File: config.mk
export PLATFORM = asap7
export DESIGN_NAME = uart_tx
export DESIGN_NICKNAME = d
export VERILOG_FILES = /design/src/rtl/uart_tx.sv
export SDC_FILE = /design/constraint.sdc
export NUM_CORES = 1
export LEC_CHECK = 0
export BUFFER_PORTS_ARGS = -buffer_cell BUFx2_ASAP7_75t_R
export CELL_PAD_IN_SITES_DETAIL_PLACEMENT = 1
export CELL_PAD_IN_SITES_GLOBAL_PLACEMENT = 2
export CORE_MARGIN = 1.5
export CORE_UTILIZATION = 35
export CORNER = TC
export DETAILED_ROUTE_END_ITERATION = 10
export GPL_ROUTABILITY_DRIVEN = 0
export PLACE_DENSITY_LB_ADDON = 0.2
export SLEW_MARGIN = 25
export SYNTH_ARGS = -nofsm -noshare
export SYNTH_HDL_FRONTEND = slang
export SYNTH_SLANG_ARGS = --single-unit
File: constraint.sdc
# times in ps, capacitances in fF
create_clock -name clk_i -period 260 [get_ports clk_i]
set_input_delay 26 -clock clk_i [delete_from_list [all_inputs] [get_ports clk_i]]
set_output_delay 26 -clock clk_i [all_outputs]
set_load 0.5 [all_outputs]
File: src/rtl/uart_tx.sv
// UART transmitter: pops bytes from the TX FIFO and sends start, LSB-first data,
// optional parity and one stop bit, each bit lasting ClksPerBit clocks.
module uart_tx #(
  parameter int DataWidth  = 8,
  parameter int ClksPerBit = 868,
  parameter int ParityEn   = 0,
  parameter int ParityOdd  = 0
) (
  input  logic                 clk_i,
  input  logic                 rst_i,
  input  logic                 fifo_empty_i,
  input  logic [DataWidth-1:0] fifo_rd_data_i,
  output logic                 fifo_rd_en_o,
  output logic                 tx_o,
  output logic                 busy_o
);

  localparam int BaudW = (ClksPerBit > 1) ? $clog2(ClksPerBit) : 1;
  localparam int BitW  = (DataWidth > 1) ? $clog2(DataWidth) : 1;
  localparam logic [BaudW-1:0] BaudLast = BaudW'(ClksPerBit - 1);
  localparam logic [BitW-1:0]  BitLast  = BitW'(DataWidth - 1);

  if (ClksPerBit < 2) begin : g_bad_clks_per_bit
    $error("uart_tx: ClksPerBit must be >= 2");
  end

  typedef enum logic [2:0] {
    S_IDLE   = 3'd0,
    S_FETCH  = 3'd1,
    S_START  = 3'd2,
    S_DATA   = 3'd3,
    S_PARITY = 3'd4,
    S_STOP   = 3'd5
  } state_t;

  state_t               r_state;
  logic [BaudW-1:0]     r_baud;
  logic [BitW-1:0]      r_bit;
  logic [DataWidth-1:0] r_shift;
  logic                 r_parity;

  logic                 w_baud_done;
  logic [DataWidth-1:0] w_shift_next;

  function automatic logic parity_of(input logic [DataWidth-1:0] d);
    return (^d) ^ (ParityOdd != 0);
  endfunction

  assign w_baud_done  = (r_baud == BaudLast);
  assign w_shift_next = r_shift >> 1;
  // The pop request is gated by reset so nothing is consumed during the reset cycle.
  assign fifo_rd_en_o = (r_state == S_IDLE) && !fifo_empty_i && !rst_i;

  always_ff @(posedge clk_i) begin
    if (rst_i) begin
      r_state  <= S_IDLE;
      r_baud   <= '0;
      r_bit    <= '0;
      r_shift  <= '0;
      r_parity <= 1'b0;
      tx_o     <= 1'b1;
      busy_o   <= 1'b0;
    end else begin
      // tx_o and busy_o are loaded with the value belonging to the next state.
      case (r_state)
        S_IDLE: begin
          r_baud <= '0;
          tx_o   <= 1'b1;
          if (!fifo_empty_i) begin
            r_state <= S_FETCH;
            busy_o  <= 1'b1;
          end else begin
            busy_o  <= 1'b0;
          end
        end
        S_FETCH: begin
          r_shift  <= fifo_rd_data_i;
          r_parity <= parity_of(fifo_rd_data_i);
          r_baud   <= '0;
          tx_o     <= 1'b0;
          r_state  <= S_START;
        end
        S_START: begin
          if (w_baud_done) begin
            r_baud  <= '0;
            r_bit   <= '0;
            tx_o    <= r_shift[0];
            r_state <= S_DATA;
          end else begin
            r_baud  <= r_baud + 1'b1;
          end
        end
        S_DATA: begin
          if (w_baud_done) begin
            r_baud <= '0;
            if (r_bit == BitLast) begin
              if (ParityEn != 0) begin
                tx_o    <= r_parity;
                r_state <= S_PARITY;
              end else begin
                tx_o    <= 1'b1;
                r_state <= S_STOP;
              end
            end else begin
              r_bit   <= r_bit + 1'b1;
              r_shift <= w_shift_next;
              tx_o    <= w_shift_next[0];
            end
          end else begin
            r_baud <= r_baud + 1'b1;
          end
        end
        S_PARITY: begin
          if (w_baud_done) begin
            r_baud  <= '0;
            tx_o    <= 1'b1;
            r_state <= S_STOP;
          end else begin
            r_baud  <= r_baud + 1'b1;
          end
        end
        S_STOP: begin
          if (w_baud_done) begin
            r_baud  <= '0;
            busy_o  <= 1'b0;
            r_state <= S_IDLE;
          end else begin
            r_baud  <= r_baud + 1'b1;
          end
        end
        default: begin
          r_state <= S_IDLE;
          r_baud  <= '0;
          tx_o    <= 1'b1;
          busy_o  <= 1'b0;
        end
      endcase
    end
  end

endmodule

File: asap7_excerpts/config.mk
# Some lines of asap7/config.mk
# The design's config.mk overrides what is set with ?=.
export DONT_USE_CELLS          = *x1p*_ASAP7* *xp*_ASAP7*
export DONT_USE_CELLS          += SDF* ICG*
export IO_PLACER_H             ?= M4
export IO_PLACER_V             ?= M5
export PLACE_DENSITY ?= 0.60
export MIN_ROUTING_LAYER       ?= M2
export MIN_CLK_ROUTING_LAYER   ?= M4
export MAX_ROUTING_LAYER       ?= M7
File: asap7_excerpts/tech.lef
# Some lines of asap7/lef/asap7_tech_1x_201209.lef
LAYER M2
  TYPE ROUTING ;
  DIRECTION HORIZONTAL ;
  WIDTH 0.018 ;
  PITCH 0.045 0.036 ;
END M2
LAYER M3
  TYPE ROUTING ;
  DIRECTION VERTICAL ;
  PITCH 0.036 ;
  WIDTH 0.018 ;
END M3
LAYER M4
  TYPE ROUTING ;
  DIRECTION HORIZONTAL ;
  PITCH 0.048 ;
  WIDTH 0.024 ;
END M4
LAYER M5
  TYPE ROUTING ;
  DIRECTION VERTICAL ;
  PITCH 0.048 ;
  WIDTH 0.024 ;
END M5
LAYER M6
  TYPE ROUTING ;
  DIRECTION HORIZONTAL ;
  PITCH 0.064 ;
  WIDTH 0.032 ;
END M6
LAYER M7
  TYPE ROUTING ;
  DIRECTION VERTICAL ;
  PITCH 0.064 ;
  WIDTH 0.032 ;
  TYPE ROUTING ;
  DIRECTION VERTICAL ;
END M7
# Some lines of asap7/lef/asap7sc7p5t_28_R_1x_220121a.lef
SITE asap7sc7p5t
  CLASS CORE ;
  SIZE 0.054 BY 0.270 ;
END asap7sc7p5t
File: asap7_excerpts/setRC.tcl
# Some lines of asap7/setRC.tcl
# Resistance in kohm and capacitance in fF, per um of wire. Final timing uses extracted values instead.
set_layer_rc -layer M2 -resistance 4.62311E-02 -capacitance 1.84542E-01
set_layer_rc -layer M3 -resistance 3.63251E-02 -capacitance 1.53955E-01
set_layer_rc -layer M4 -resistance 2.03083E-02 -capacitance 1.89434E-01
set_layer_rc -layer M5 -resistance 1.93005E-02 -capacitance 1.71593E-01
set_layer_rc -layer M6 -resistance 1.18619E-02 -capacitance 1.76146E-01
set_layer_rc -layer M7 -resistance 1.25311E-02 -capacitance 1.47030E-01
set_wire_rc -signal -resistance 3.23151E-02 -capacitance 1.73323E-01
set_wire_rc -clock -resistance 5.13971E-02 -capacitance 1.44549E-01
File: asap7_excerpts/cells.lib
/* Parts of the Liberty data used for synthesis and timing (excerpt, values as in the source). It
   holds, for a selection of cell families, the type with the most instances after synthesis of run
   1. Some cells of the worst setup path after layout of run 1 are included. Delay tables are given
   for some arcs of that path, cut to the rows and columns near its slews and loads. Where several
   tables fit an arc's edges, the slowest sets its delay; tables that set no delay on this path are
   left out. The other tables are samples, cut to their first index points. Units and nominal
   conditions, the same in each file, are given once. Other cells, attributes and tables are
   omitted. */
/* asap7/lib/NLDM/asap7sc7p5t_INVBUF_RVT_TT_nldm_220122.lib.gz */
library (asap7sc7p5t_INVBUF_RVT_TT_nldm_211120) {
  delay_model : table_lookup;
  capacitive_load_unit (1,ff);
  leakage_power_unit : "1pW";
  time_unit : "1ps";
  voltage_unit : "1V";
  nom_temperature : 25;
  nom_voltage : 0.7;
  operating_conditions (PVT_0P7V_25C) {
    process : 1;
    temperature : 25;
    voltage : 0.7;
  }
  lu_table_template (delay_template_7x7_x1) {
    variable_1 : input_net_transition;
    variable_2 : total_output_net_capacitance;
  }
  cell (BUFx3_ASAP7_75t_R) {
    area : 0.08748;
    pin (Y) {
      direction : output;
      function : "A";
      max_capacitance : 92.16;
      timing () {
        related_pin : "A";
        timing_sense : positive_unate;
        timing_type : combinational;
        cell_fall (delay_template_7x7_x1) {
          index_1 ("20, 40");
          index_2 ("1.44, 2.88");
          values ( \
            "22.0225, 24.2364", \
            "28.2286, 30.5576" \
          );
        }
      }
    }
    pin (A) {
      direction : input;
      capacitance : 0.62959;
      rise_capacitance : 0.62959;
      fall_capacitance : 0.629566;
    }
  }
}
/* asap7/lib/NLDM/asap7sc7p5t_OA_RVT_TT_nldm_211120.lib.gz */
library (asap7sc7p5t_OA_RVT_TT_nldm_211120) {
  cell (OA21x2_ASAP7_75t_R) {
    area : 0.10206;
    leakage_power () {
      value : 177.822;
    }
    pin (Y) {
      direction : output;
      function : "(A1 * B) + (A2 * B)";
      max_capacitance : 92.16;
    }
    pin (A1) {
      direction : input;
      capacitance : 0.554684;
      rise_capacitance : 0.547145;
      fall_capacitance : 0.554684;
    }
    pin (A2) {
      direction : input;
      capacitance : 0.584891;
      rise_capacitance : 0.583924;
      fall_capacitance : 0.584891;
    }
    pin (B) {
      direction : input;
      capacitance : 0.572654;
      rise_capacitance : 0.572654;
      fall_capacitance : 0.565111;
    }
  }
}
/* asap7/lib/NLDM/asap7sc7p5t_SEQ_RVT_TT_nldm_220123.lib */
library (asap7sc7p5t_SEQ_RVT_TT_nldm_220123) {
  lu_table_template (delay_template_7x7) {
    variable_1 : input_net_transition;
    variable_2 : total_output_net_capacitance;
  }
  power_lut_template (passive_power_template_7x1) {
    variable_1 : input_transition_time;
  }
  cell (DFFHQNx1_ASAP7_75t_R) {
    area : 0.2916;
    leakage_power () {
      value : 229.737;
    }
    pin (QN) {
      direction : output;
      function : "IQN";
      max_capacitance : 46.08;
      timing () {
        related_pin : "CLK";
        timing_sense : non_unate;
        timing_type : rising_edge;
        cell_fall (delay_template_7x7) {
          index_1 ("20, 40, 80");
          index_2 ("0.72, 1.44, 2.88");
          values ( \
            "50.4067, 55.6394, 63.9543", \
            "56.0443, 61.2689, 69.5821", \
            "63.7522, 69.0054, 77.3232" \
          );
        }
      }
    }
    pin (CLK) {
      direction : input;
      capacitance : 0.474736;
      rise_capacitance : 0.474467;
      fall_capacitance : 0.474736;
      internal_power () {
        when : "(!D * !QN)";
        fall_power (passive_power_template_7x1) {
          index_1 ("5, 10");
          values ( \
            "0.573837, 0.570405" \
          );
        }
      }
    }
    pin (D) {
      direction : input;
      capacitance : 0.558822;
      rise_capacitance : 0.558822;
      fall_capacitance : 0.555706;
    }
    ff (IQN,IQNN) {
      clocked_on : "CLK";
      next_state : "!D";
    }
  }
}
/* asap7/lib/NLDM/asap7sc7p5t_SIMPLE_RVT_TT_nldm_211120.lib.gz */
library (asap7sc7p5t_SIMPLE_RVT_TT_nldm_211120) {
  lu_table_template (delay_template_7x7_x1) {
    variable_1 : input_net_transition;
    variable_2 : total_output_net_capacitance;
  }
  cell (AND2x2_ASAP7_75t_R) {
    area : 0.08748;
    pin (Y) {
      direction : output;
      function : "(A * B)";
      max_capacitance : 92.16;
      timing () {
        related_pin : "B";
        timing_sense : positive_unate;
        timing_type : combinational;
        cell_rise (delay_template_7x7_x1) {
          index_1 ("5, 10");
          index_2 ("1.44, 2.88");
          values ( \
            "19.3874, 22.9997", \
            "21.042, 24.6474" \
          );
        }
      }
    }
    pin (A) {
      direction : input;
      capacitance : 0.483326;
      rise_capacitance : 0.483326;
      fall_capacitance : 0.470103;
    }
    pin (B) {
      direction : input;
      capacitance : 0.526322;
      rise_capacitance : 0.526025;
      fall_capacitance : 0.526322;
    }
  }
  cell (AND3x1_ASAP7_75t_R) {
    area : 0.08748;
    leakage_power () {
      value : 100.76;
    }
    pin (Y) {
      direction : output;
      function : "(A * B * C)";
      max_capacitance : 46.08;
    }
    pin (A) {
      direction : input;
      capacitance : 0.589755;
      rise_capacitance : 0.589102;
      fall_capacitance : 0.589755;
    }
    pin (B) {
      direction : input;
      capacitance : 0.553015;
      rise_capacitance : 0.553015;
      fall_capacitance : 0.541101;
    }
    pin (C) {
      direction : input;
      capacitance : 0.55229;
      rise_capacitance : 0.55229;
      fall_capacitance : 0.539277;
    }
  }
  cell (NAND2x1_ASAP7_75t_R) {
    area : 0.08748;
    leakage_power () {
      value : 91.2355;
    }
    pin (Y) {
      direction : output;
      function : "(!A) + (!B)";
      max_capacitance : 46.08;
    }
    pin (A) {
      direction : input;
      capacitance : 0.990183;
      rise_capacitance : 0.990183;
      fall_capacitance : 0.953971;
    }
    pin (B) {
      direction : input;
      capacitance : 0.990331;
      rise_capacitance : 0.988843;
      fall_capacitance : 0.990331;
    }
  }
  cell (OR3x1_ASAP7_75t_R) {
    area : 0.08748;
    pin (Y) {
      direction : output;
      function : "(A) + (B) + (C)";
      max_capacitance : 46.08;
      timing () {
        related_pin : "A";
        timing_sense : positive_unate;
        timing_type : combinational;
        cell_fall (delay_template_7x7_x1) {
          index_1 ("10, 20");
          index_2 ("0.72, 1.44, 2.88");
          values ( \
            "26.7856, 30.3813, 36.3023", \
            "29.6559, 33.2429, 39.1567" \
          );
        }
      }
    }
    pin (A) {
      direction : input;
      capacitance : 0.591509;
      rise_capacitance : 0.591509;
      fall_capacitance : 0.589412;
    }
    pin (B) {
      direction : input;
      capacitance : 0.553062;
      rise_capacitance : 0.541743;
      fall_capacitance : 0.553062;
    }
    pin (C) {
      direction : input;
      capacitance : 0.553348;
      rise_capacitance : 0.540973;
      fall_capacitance : 0.553348;
    }
  }
  cell (OR5x2_ASAP7_75t_R) {
    area : 0.13122;
    pin (Y) {
      direction : output;
      function : "(A) + (B) + (C) + (D) + (E)";
      max_capacitance : 92.16;
      timing () {
        related_pin : "B";
        timing_sense : positive_unate;
        timing_type : combinational;
        cell_fall (delay_template_7x7_x1) {
          index_1 ("5, 10");
          index_2 ("1.44, 2.88, 5.76");
          values ( \
            "50.5201, 55.7261, 63.8479", \
            "51.6316, 56.835, 64.9469" \
          );
        }
      }
    }
    pin (A) {
      direction : input;
      capacitance : 0.517105;
      rise_capacitance : 0.517105;
      fall_capacitance : 0.514961;
    }
    pin (B) {
      direction : input;
      capacitance : 0.469478;
      rise_capacitance : 0.457891;
      fall_capacitance : 0.469478;
    }
    pin (C) {
      direction : input;
      capacitance : 0.467634;
      rise_capacitance : 0.455843;
      fall_capacitance : 0.467634;
    }
    pin (D) {
      direction : input;
      capacitance : 0.469152;
      rise_capacitance : 0.456559;
      fall_capacitance : 0.469152;
    }
    pin (E) {
      direction : input;
      capacitance : 0.506193;
      rise_capacitance : 0.492703;
      fall_capacitance : 0.506193;
    }
  }
  cell (XOR2x2_ASAP7_75t_R) {
    area : 0.16038;
    pin (Y) {
      direction : output;
      function : "(A * !B) + (!A * B)";
      max_capacitance : 92.16;
      timing () {
        related_pin : "A";
        timing_sense : negative_unate;
        timing_type : combinational;
        when : "B";
        cell_rise (delay_template_7x7_x1) {
          index_1 ("10, 20, 40");
          index_2 ("1.44, 2.88");
          values ( \
            "33.7981, 37.603", \
            "37.0541, 40.8184", \
            "42.2355, 46.0374" \
          );
        }
      }
    }
    pin (A) {
      direction : input;
      capacitance : 0.920837;
      rise_capacitance : 0.839147;
      fall_capacitance : 0.920837;
    }
    pin (B) {
      direction : input;
      capacitance : 0.972031;
      rise_capacitance : 0.972031;
      fall_capacitance : 0.964337;
    }
  }
}
# Cells and area after synthesis of run 1, for the excerpt's cell types
[synth_cell_usage]
columns = ["cell", "count", "area_um2"]
rows = [
  ["DFFHQNx1", 26, 7.582],
  ["NAND2x1", 22, 1.925],
  ["OA21x2", 17, 1.735],
  ["AND3x1", 11, 0.962],
  ["AND2x2", 6, 0.525],
  ["OR3x1", 5, 0.437],
  ["BUFx3", 3, 0.262],
  ["XOR2x2", 2, 0.321],
  ["OR5x2", 1, 0.131],
  ["types not in the excerpt (19)", 64, 6.823],
  ["total", 157, 20.704],
]

# Slew, load and delay along the final worst setup path of run 1
# With extracted wires. A load is pins plus wire; the timer also models wire resistance, so a delay can differ from the table's value at that load.
[layout_launch]
kind = "reg2reg"
launch_clk_at_ps = 52.3
[layout_path_arcs]
columns = ["cell", "arc", "edge_in_out", "wire_delay_in_ps", "input_transition_ps", "load_cap_fF", "arc_delay_ps"]
rows = [
  ["DFFHQNx1", "CLK to QN", "rise to fall", 0.0, 47.5, 1.37, 62.2],
  ["BUFx3", "A to Y", "fall to fall", 0.1, 24.3, 1.35, 23.2],
  ["OR5x2", "B to Y", "fall to fall", 0.1, 8.1, 1.35, 50.9],
  ["OR3x1", "A to Y", "fall to fall", 0.1, 19.1, 1.37, 32.6],
  ["OR3x1", "A to Y", "fall to fall", 0.1, 16.4, 1.61, 32.9],
  ["XOR2x2", "A to Y", "fall to rise", 0.1, 18.6, 0.55, 34.3],
  ["AND2x2", "B to Y", "rise to rise", 0.0, 9.1, 0.76, 19.1],
]
[layout_capture]
t_arrival_ps = 307.8
required_ps = 306.7
path_slack_ps = -1.2

==> metrics.yaml, run 1 <==
drt_iter0_drc: 23
area_delta_synth_final_pct: 24.9
critPathBufInv: 1
finalMaxSlewViolations: 0
htree_levels: 1
yosysTopAreaCellShare: 0.366
synth_commonest_cells: "26 x DFFHQNx1, 22 x NAND2x1, 17 x OA21x2"
start_kind: "register"
grt_pass1_wl_um: 709
crit_family: "simple AND/OR/NAND/NOR gates"
clk_pin_slew_ps: 49
nNetsFinal: 210
r2r_slack_ps: -1
syn-num-nets: 168
dieArea_um2: 114
period_minus_slack_ps: 261
clk_latency_ps: 53
synth.most_common_cell: "DFFHQNx1"
wire_per_inst_um: 1.76
status: "finished with violations"
seq_area_frac_synth: 0.366
syn_area_um2: 20.7
endpoint: "r_baud[9]"
synth-simple-area-share: 0.315
synth_flop_cell: "DFFHQNx1"
max_slew_margin: 0.769
core_um2: 58.0
tightest_slew_ps: 74.1
grt_max_degree: 16
die_h_um: 10.7
wirelength_um: 446
root_buffer: "BUFx2"
power.density_nw_per_um2: 8880
critPathRequiredTime_ps: 307
diodes: 0
detail-route-antenna-nets: 0
grt.total_usage: 0.0480
max_freq_mhz: 3830
synth_cells: 157
overflow: 0
power.leakage_nw: 23.8
reg2reg_from: "r_baud[0]"
skew_ps: 5.32
synth_compound_area_frac: 0.236
syn_area_per_cell_um2: 0.132
routed-wl-m4_um: 20
slowest_stage: "DFFHQNx1"
row_count: 28
synth_comb_area_leader: "simple AND/OR/NAND/NOR gates"
synth.distinct_cells: 28
fin_cells: 254
yosys.area_share.xor_xnor: 0.0310
synth_top_area_cell: "DFFHQNx1"
dr_wl_m3_um: 242
hold_viol: 0
violations: "negative setup slack"
r2r_end: "r_baud[9]"
cp-startpoint: "r_baud[0]"
drive_gt1_frac: 0.444
fill_cells: 391
pin_count: 14
detailedPlace.worstSlack_ps: -1.86
cts_buffer_depth: 2
utilization: 0.446
drt-m2-wl_um: 168
viasPerCell: 6.07
dp_cells: 239
min_period_over_period: 1.00
critPathMaxFanout: 2
cts_made_buffers: 3
initial_utilization: 0.357
arrival_ps: 308
path_cells: "BUFx3 > OR5x2 > OR3x1 > OR3x1 > XOR2x2 > AND2x2"
cpPeakStageDelay_ps: 62
crit_path_frequent_cell: "OR3x1"
grt_pass1_vias: 1606
setup_slack_ps: -1.16
rsz0062_at_grt: "true"
ir_worst_vdd_mv: 2.62
dieWidth_um: 10.7
post-dp-hpwl_um: 322
setup-violations-final: 2
drv_cap: 0
drc: 0
fin_tns_setup_ps: -1.81
end_kind: "register"
worst_hold_path_type: "in -> reg"
cts.sinks: 26
cts_tree: "built"
yosys-top-cells-area: "DFFHQNx1 37%, NAND2x1 9.3%, OA21x2 8.4%"
async_flop_share: 0
critical_path_class: "reg -> reg"
dr.pass1.iters: 4
worst-path-stages: 6
synth_seq_cells: 26
hold_depth: 3
yosysWarnings: 1
worst_r2r_path_depth: 6
placement.io_buffers: 13
via_count: 1543
synthAdderAreaFrac: 0
==> report_power, final <==
group          switching [mW]  internal (mW)  leakage, nW
Combinational          0.0222         0.0251         17.7
Clock                  0.0390         0.0138        0.281
Sequential            0.00395          0.126         5.80
Total                  0.0652          0.164         23.8
==> worst min-delay path, cell delays in order <==
cell	delay, ps
BUFx2	13
BUFx2	27
AOI21x1	12
==> final cells by class <==
class / count / area [µm²] / area share
inverters: 10 / 0.437 / 0.0169
well taps: 56 / 1.63 / 0.0632
flip-flops and latches: 26 / 7.60 / 0.294
clock buffers: 3 / 0.219 / 0.00846
repair buffers: 43 / 3.60 / 0.139
clock inverters: 1 / 0.0729 / 0.00282
multi-input cells: 115 / 12.3 / 0.475
==> through the flow <==
stage / instance area [µm²] / hold WS [ps] / power, mW
6_report: 25.9 / 5.87 / 0.230
5_1_grt: 25.9 / 2.70 / 0.236
4_1_cts: 24.9 / 3.35 / 0.227
3_5_place_dp: 24.4 / 52.3 / 0.178
3_3_place_gp: 24.4 / 51.8 / 0.178
2_1_floorplan: 20.7 / 37.3 / 0.170
==> cell families after synthesis <==
| family | after synthesis |
|---|---|
| xor+xnor | 4 |
| flops | 26 |
| buf+inv | 17 |
| compound gates | 40 |
| simple gates | 70 |
==> metal layers <==
layer,GRT usage,share of wire
M7,0,0
M6,0,0
M5,0.0130,0.031
M4,0.0122,0.045
M3,0.107,0.54
M2,0.0981,0.38
==> flip-flops by register name, indices dropped and copies added, names as in the netlist <==
signal / count
r_state: 3
busy_o: 1
tx_o: 1
r_baud: 10
r_shift: 8
r_bit: 3
==> placed cells by master (no fill, tap or decap), types with 3 or more instances in the layout <==
cell	netlist	final
OR2x2	7	7
BUFx3	3	27
AOI211x1	8	8
DFFHQNx1	26	25
AND4x1	3	3
NAND2x1	22	22
OR3x1	5	5
INVx1	10	10
OA21x2	17	18
AO21x1	5	5
BUFx2	3	18
AND2x2	6	6
OR5x1	3	3
AOI21x1	3	3
AND3x1	11	11
NOR2x1	6	6
OR4x1	3	3
==> worst min path at each step <==
stage / start / endpoint / slack [ps]
final: rst_i / r_state[0] / 6
after global routing: fifo_rd_data_i[7] / r_shift[7] / 3
after CTS: rst_i / r_state[2] / 3
after detailed placement: rst_i / r_state[2] / 52
after global placement: rst_i / r_state[2] / 52
after floorplan: fifo_rd_data_i[7] / r_shift[7] / 37
==> what timing repair did <==
| item | 4_1_cts | 5_1_grt |
|---|---|---|
| setup buffers | 1 | 7 |
| setup endpoints to repair | 10 | 14 |
| gates resized for setup | 0 | 3 |
| endpoints found under the hold margin | 3 | 0 |
| pin swaps | 2 | 9 |
| hold buffers | 2 | 0 |
| cloned | 0 | 1 |
No activity file was read; power rests on OpenSTA's default activity.
==> run 2, diff against run 1 <==
--- a/config.mk
+++ b/config.mk
@@ -13,6 +13,7 @@
 export CORNER = TC
 export DETAILED_ROUTE_END_ITERATION = 10
 export GPL_ROUTABILITY_DRIVEN = 0
+export MAX_ROUTING_LAYER = M5
 export PLACE_DENSITY_LB_ADDON = 0.2
 export SLEW_MARGIN = 25
 export SYNTH_ARGS = -nofsm -noshare
==> run 2 against run 1 <==
Effect of this change: the flow still finishes with violations (negative setup slack); global-route usage grew 1.4 points; core utilization grew 0.15 points; largest power group unchanged; clock power is essentially flat; worst hold slack lost 0.33 ps; total power shrank 0.13%.
==> metrics.yaml, run 2 (same netlist as run 1, synthesis figures left out) <==
placed_cell_area_um2: 24.4
htree_levels: 1
initial_utilization: 0.357
pin_count: 14
grt_pass1_vias: 1592
crit_path_frequent_cell: "OR5x1"
largestRegisters: "r_baud x10, r_shift x8"
dr.pass1.iters: 2
crit_family: "simple AND/OR/NAND/NOR gates"
critPathRequiredTime_ps: 301
arrival_ps: 303
grt_pass1_wl_um: 701
ir_worst_vdd_mv: 2.59
area_delta_synth_final_pct: 25.3
drt_iter0_drc: 14
clk_pin_slew_ps: 48
critPathMaxFanout: 4
wirelength_um: 436
clk_latency_ps: 53
via_count: 1538
detailedPlace.worstSlack_ps: -1.62
end_kind: "register"
critical_path_class: "reg -> reg"
cts.sinks: 26
dieArea_um2: 114
worst_hold_path_type: "in -> reg"
switching_share: 0.283
drv_cap: 0
power.density_nw_per_um2: 8840
largest_reg_flops: 10
cts_buffer_depth: 2
slowest_stage: "DFFHQNx1"
worst_hold_slack_ps: 5.54
skew_ps: 5.22
mostFrequentLayoutCell: "BUFx3"
grt_max_degree: 16
wire_per_inst_um: 1.71
cp-startpoint: "r_baud[1]"
tightest_slew_ps: 74.3
power.leakage_nw: 24.0
diodes: 0
internal_power_mw: 0.164
finalMaxSlewViolations: 0
setup_slack_ps: -1.87
path_cells: "OR2x2 > OR4x1 > OR5x1 > OR5x1 > AOI21x1"
fill_cells: 390
drc: 0
layout_common_cells: "28 x BUFx3, 25 x DFFHQNx1, 22 x NAND2x1"
fin_area_um2: 25.9
largest_register: "r_baud"
core_um2: 58.0
p_clk_frac: 0.229
pwr-share-seq: 0.565
comb_power_share: 0.206
hp-start: "rst_i"
overflow: 0
start_kind: "register"
min_period_over_period: 1.01
dieWidth_um: 10.7
max_freq_mhz: 3820
grt.total_usage: 0.0621
setup-violations-final: 3
detail-route-antenna-nets: 0
netSwitchingPower_mw: 0.0649
nNetsFinal: 211
cpPeakStageDelay_ps: 66
cts_made_buffers: 3
max_slew_margin: 0.768
die_h_um: 10.7
row_count: 28
reg2reg_from: "r_baud[1]"
placement.io_buffers: 13
hold_viol: 0
cts_tree: "built"
violations: "negative setup slack"
rsz0062_at_grt: "true"
viasPerCell: 6.03
status: "finished with violations"
root_buffer: "BUFx2"
period_minus_slack_ps: 262
drive_gt1_frac: 0.447
critPathBufInv: 0
post-dp-hpwl_um: 320
finalPower_mw: 0.229
r2r_slack_ps: -2
fin_tns_setup_ps: -4.48
-- run 2: path summary, 6_finish.rpt --
check,end,cells after the start
setup / recovery,r_state[2],5
hold / removal,r_state[2],3
setup reg to reg,r_state[2],5
hold reg to reg,r_bit[2],1
-- run 2: power groups by stage --
stage	combinational, mW	clock (mW)	sequential (mW)
2_1_floorplan	0.0358	0	0.134
5_1_grt	0.0498	0.0568	0.130
4_1_cts	0.0445	0.0533	0.130
3_5_place_dp	0.0430	0	0.135
6_report	0.0472	0.0525	0.130
3_3_place_gp	0.0422	0	0.135
-- run 2: routing by layer --
| layer | GRT usage | vias to the layer above | wire [µm] |
|---|---|---|---|
| M7 | - | - | 0 |
| M4 | 0.0115 | 17 | 14 |
| M2 | 0.0971 | 847 | 174 |
| M1 | - | 636 | - |
| M5 | 0.0137 | 0 | 15 |
| M6 | - | 0 | 0 |
| M3 | 0.107 | 38 | 231 |
-- run 2: area by class of cell --
cell class                 count  area (µm²)  area share
multi-input combinational    115        12.3       0.474
clock inverter                 1      0.0729     0.00281
tap                           56        1.63      0.0630
timing repair buffer          44        3.69       0.142
inverter                      10       0.437      0.0169
sequential                    26        7.60       0.293
clock buffer                   3       0.219     0.00843
-- run 2: worst min-delay path, cell delays in order --
cell	delay [ps]
BUFx2	13
BUFx2	26
AOI21x1	12
-- run 2: metrics by stage --
stage               instances  utilization
floorplan                 157            -
global placement          239        0.421
detailed placement        239        0.421
CTS                       246        0.430
global route              255        0.447
finish                    255        0.447
-- run 2: timing repair --
action / 4_1_cts / 5_1_grt
hold buffers: 2 / 0
setup endpoints to repair: 10 / 15
gates resized for setup: 0 / 3
pin swaps: 2 / 8
setup buffers: 1 / 8
gates cloned: 0 / 1
hold endpoints to repair: 3 / 0
==> run 3, diff against run 2 <==
--- a/config.mk
+++ b/config.mk
@@ -6,6 +6,7 @@
 export NUM_CORES = 1
 export LEC_CHECK = 0
 export BUFFER_PORTS_ARGS = -buffer_cell BUFx2_ASAP7_75t_R
+export CAP_MARGIN = 20
 export CELL_PAD_IN_SITES_DETAIL_PLACEMENT = 1
 export CELL_PAD_IN_SITES_GLOBAL_PLACEMENT = 2
 export CORE_MARGIN = 1.5
@@ -15,6 +16,7 @@
 export GPL_ROUTABILITY_DRIVEN = 0
 export MAX_ROUTING_LAYER = M5
 export PLACE_DENSITY_LB_ADDON = 0.2
+export SKIP_CTS_REPAIR_TIMING = 1
 export SLEW_MARGIN = 25
 export SYNTH_ARGS = -nofsm -noshare
 export SYNTH_HDL_FRONTEND = slang
==> run 3 against run 2 <==
Effect of this change: the run still ends with negative setup slack unresolved; worst hold slack worse by 0.28 ps; sequential share of layout area down 0.39 points; first-iteration DRC count up 93%; final area up 1.3%; critical path depth up 1; routed wire length up 1.8%; core utilization up 0.60 points; global-route usage about the same; combinational power up 4.7%; critical endpoint is now r_baud[9]; largest cell class unchanged.
==> metrics.yaml, run 3 (same netlist as run 1, synthesis figures left out) <==
status: "finished with violations"
violations: "negative setup slack"
htree_levels: 1
core_um2: 58.0
layout_common_cells: "32 x BUFx3, 25 x DFFHQNx1, 22 x NAND2x1"
clk_latency_ps: 53
max_slew_margin: 0.764
tightest_slew_ps: 75.6
routed-wl-m4_um: 13
wire_per_inst_um: 1.71
ir_worst_vdd_mv: 2.59
detailedPlace.worstSlack_ps: -1.62
pin_count: 14
drv_cap: 0
fin_cells: 259
dieWidth_um: 10.7
dr.pass1.iters: 3
critical_path_class: "reg -> reg"
worst_r2r_path_depth: 6
wirelength_um: 444
dr_wl_m3_um: 237
drt_iter0_drc: 27
diodes: 0
dieArea_um2: 114
r2r_end: "r_baud[9]"
rsz0062_at_grt: "true"
grt.total_usage: 0.0619
fill_cells: 393
critPathRequiredTime_ps: 306
r2r_slack_ps: -1
drt-m2-wl_um: 176
clk_pin_slew_ps: 49
setup_slack_ps: -1.10
nNetsFinal: 215
end_kind: "register"
viasPerCell: 5.95
overflow: 0
row_count: 28
setup-violations-final: 1
drc: 0
via_count: 1542
skew_ps: 5.75
detail-route-antenna-nets: 0
power.leakage_nw: 24.6
endpoint: "r_baud[9]"
finalMaxSlewViolations: 0
die_h_um: 10.7
post-dp-hpwl_um: 320
min_period_over_period: 1.00
cts_made_buffers: 3
largestRegisters: "r_baud x10, r_shift x8"
drive_gt1_frac: 0.458
root_buffer: "BUFx2"
cts_tree: "built"
hold_viol: 0
largest_reg_flops: 10
seq_area_um2: 7.60
power.density_nw_per_um2: 8820
reg2reg_from: "r_baud[0]"
period_minus_slack_ps: 261
mostFrequentLayoutCell: "BUFx3"
area_delta_synth_final_pct: 27.0
grt_pass1_vias: 1578
dp_cells: 239
initial_utilization: 0.357
cp-startpoint: "r_baud[0]"
worst_hold_path_type: "in -> reg"
grt_max_degree: 16
largest_register: "r_baud"
placement.io_buffers: 13
max_freq_mhz: 3830
multi_input_area_um2: 12.3
start_kind: "register"
cts_buffer_depth: 2
arrival_ps: 307
grt_pass1_wl_um: 697
cts.sinks: 26
critPathMaxFanout: 2
run 3: cell types whose count changed in the layout (fill, tap and decap cells not counted), sizes merged:
cell  change
BUF       +4
run 3: layer usage:
| metal | up-vias | part of all wire | GRT usage |
|---|---|---|---|
| M3 | 33 | 0.53 | 0.105 |
| M6 | 0 | 0 | - |
| M7 | - | 0 | - |
| M5 | 0 | 0.036 | 0.0145 |
| M4 | 17 | 0.029 | 0.0115 |
| M1 | 644 | - | - |
| M2 | 848 | 0.40 | 0.0971 |
run 3: cell type report:
class                      count  share of cell area
clock buffer                   3             0.00832
clock inverter                 1             0.00277
inverter                      10              0.0166
multi-input combinational    115               0.468
sequential                    26               0.289
tap                           56              0.0621
timing repair buffer          48               0.154
run 3: how the worst min path moves through the flow:
stage	start	to	slack [ps]	cells after the start
3_5_place_dp	rst_i	r_state[2]	52	2
2_1_floorplan	fifo_rd_data_i[7]	r_shift[7]	37	1
4_1_cts	rst_i	r_state[2]	-13	2
5_1_grt	fifo_rd_data_i[7]	r_shift[7]	4	3
6_report	rst_i	r_state[2]	5	3
3_3_place_gp	rst_i	r_state[2]	52	2
run 3: where the power goes:
part / leakage, nW / switching [mW] / internal [mW]
combinational: 18.5 / 0.0227 / 0.0267
sequential: 5.80 / 0.00412 / 0.126
clock: 0.281 / 0.0390 / 0.0138
total: 24.6 / 0.0658 / 0.166
run 3: worst max-delay path, stage by stage (launching register included):
cell and delay, ps:
DFFHQNx1 62, BUFx3 23, OR5x2 51, OR3x1 33, OR3x1 33, XOR2x2 34, AND2x2 19
run 3: per-stage QoR:
stage                     TNS [ps]  instance area [µm²]   util  total power, mW  hold WS, ps
final                        -1.10                 26.3  0.453            0.232         5.26
after global routing         -29.3                 26.3  0.453            0.239         4.08
after CTS                    -24.1                 24.7  0.426            0.226        -12.7
after floorplan              -14.7                 20.7      -            0.170         37.3
after detailed placement     -1.62                 24.4  0.421            0.178         52.4
after global placement           0                 24.4  0.421            0.178         51.9
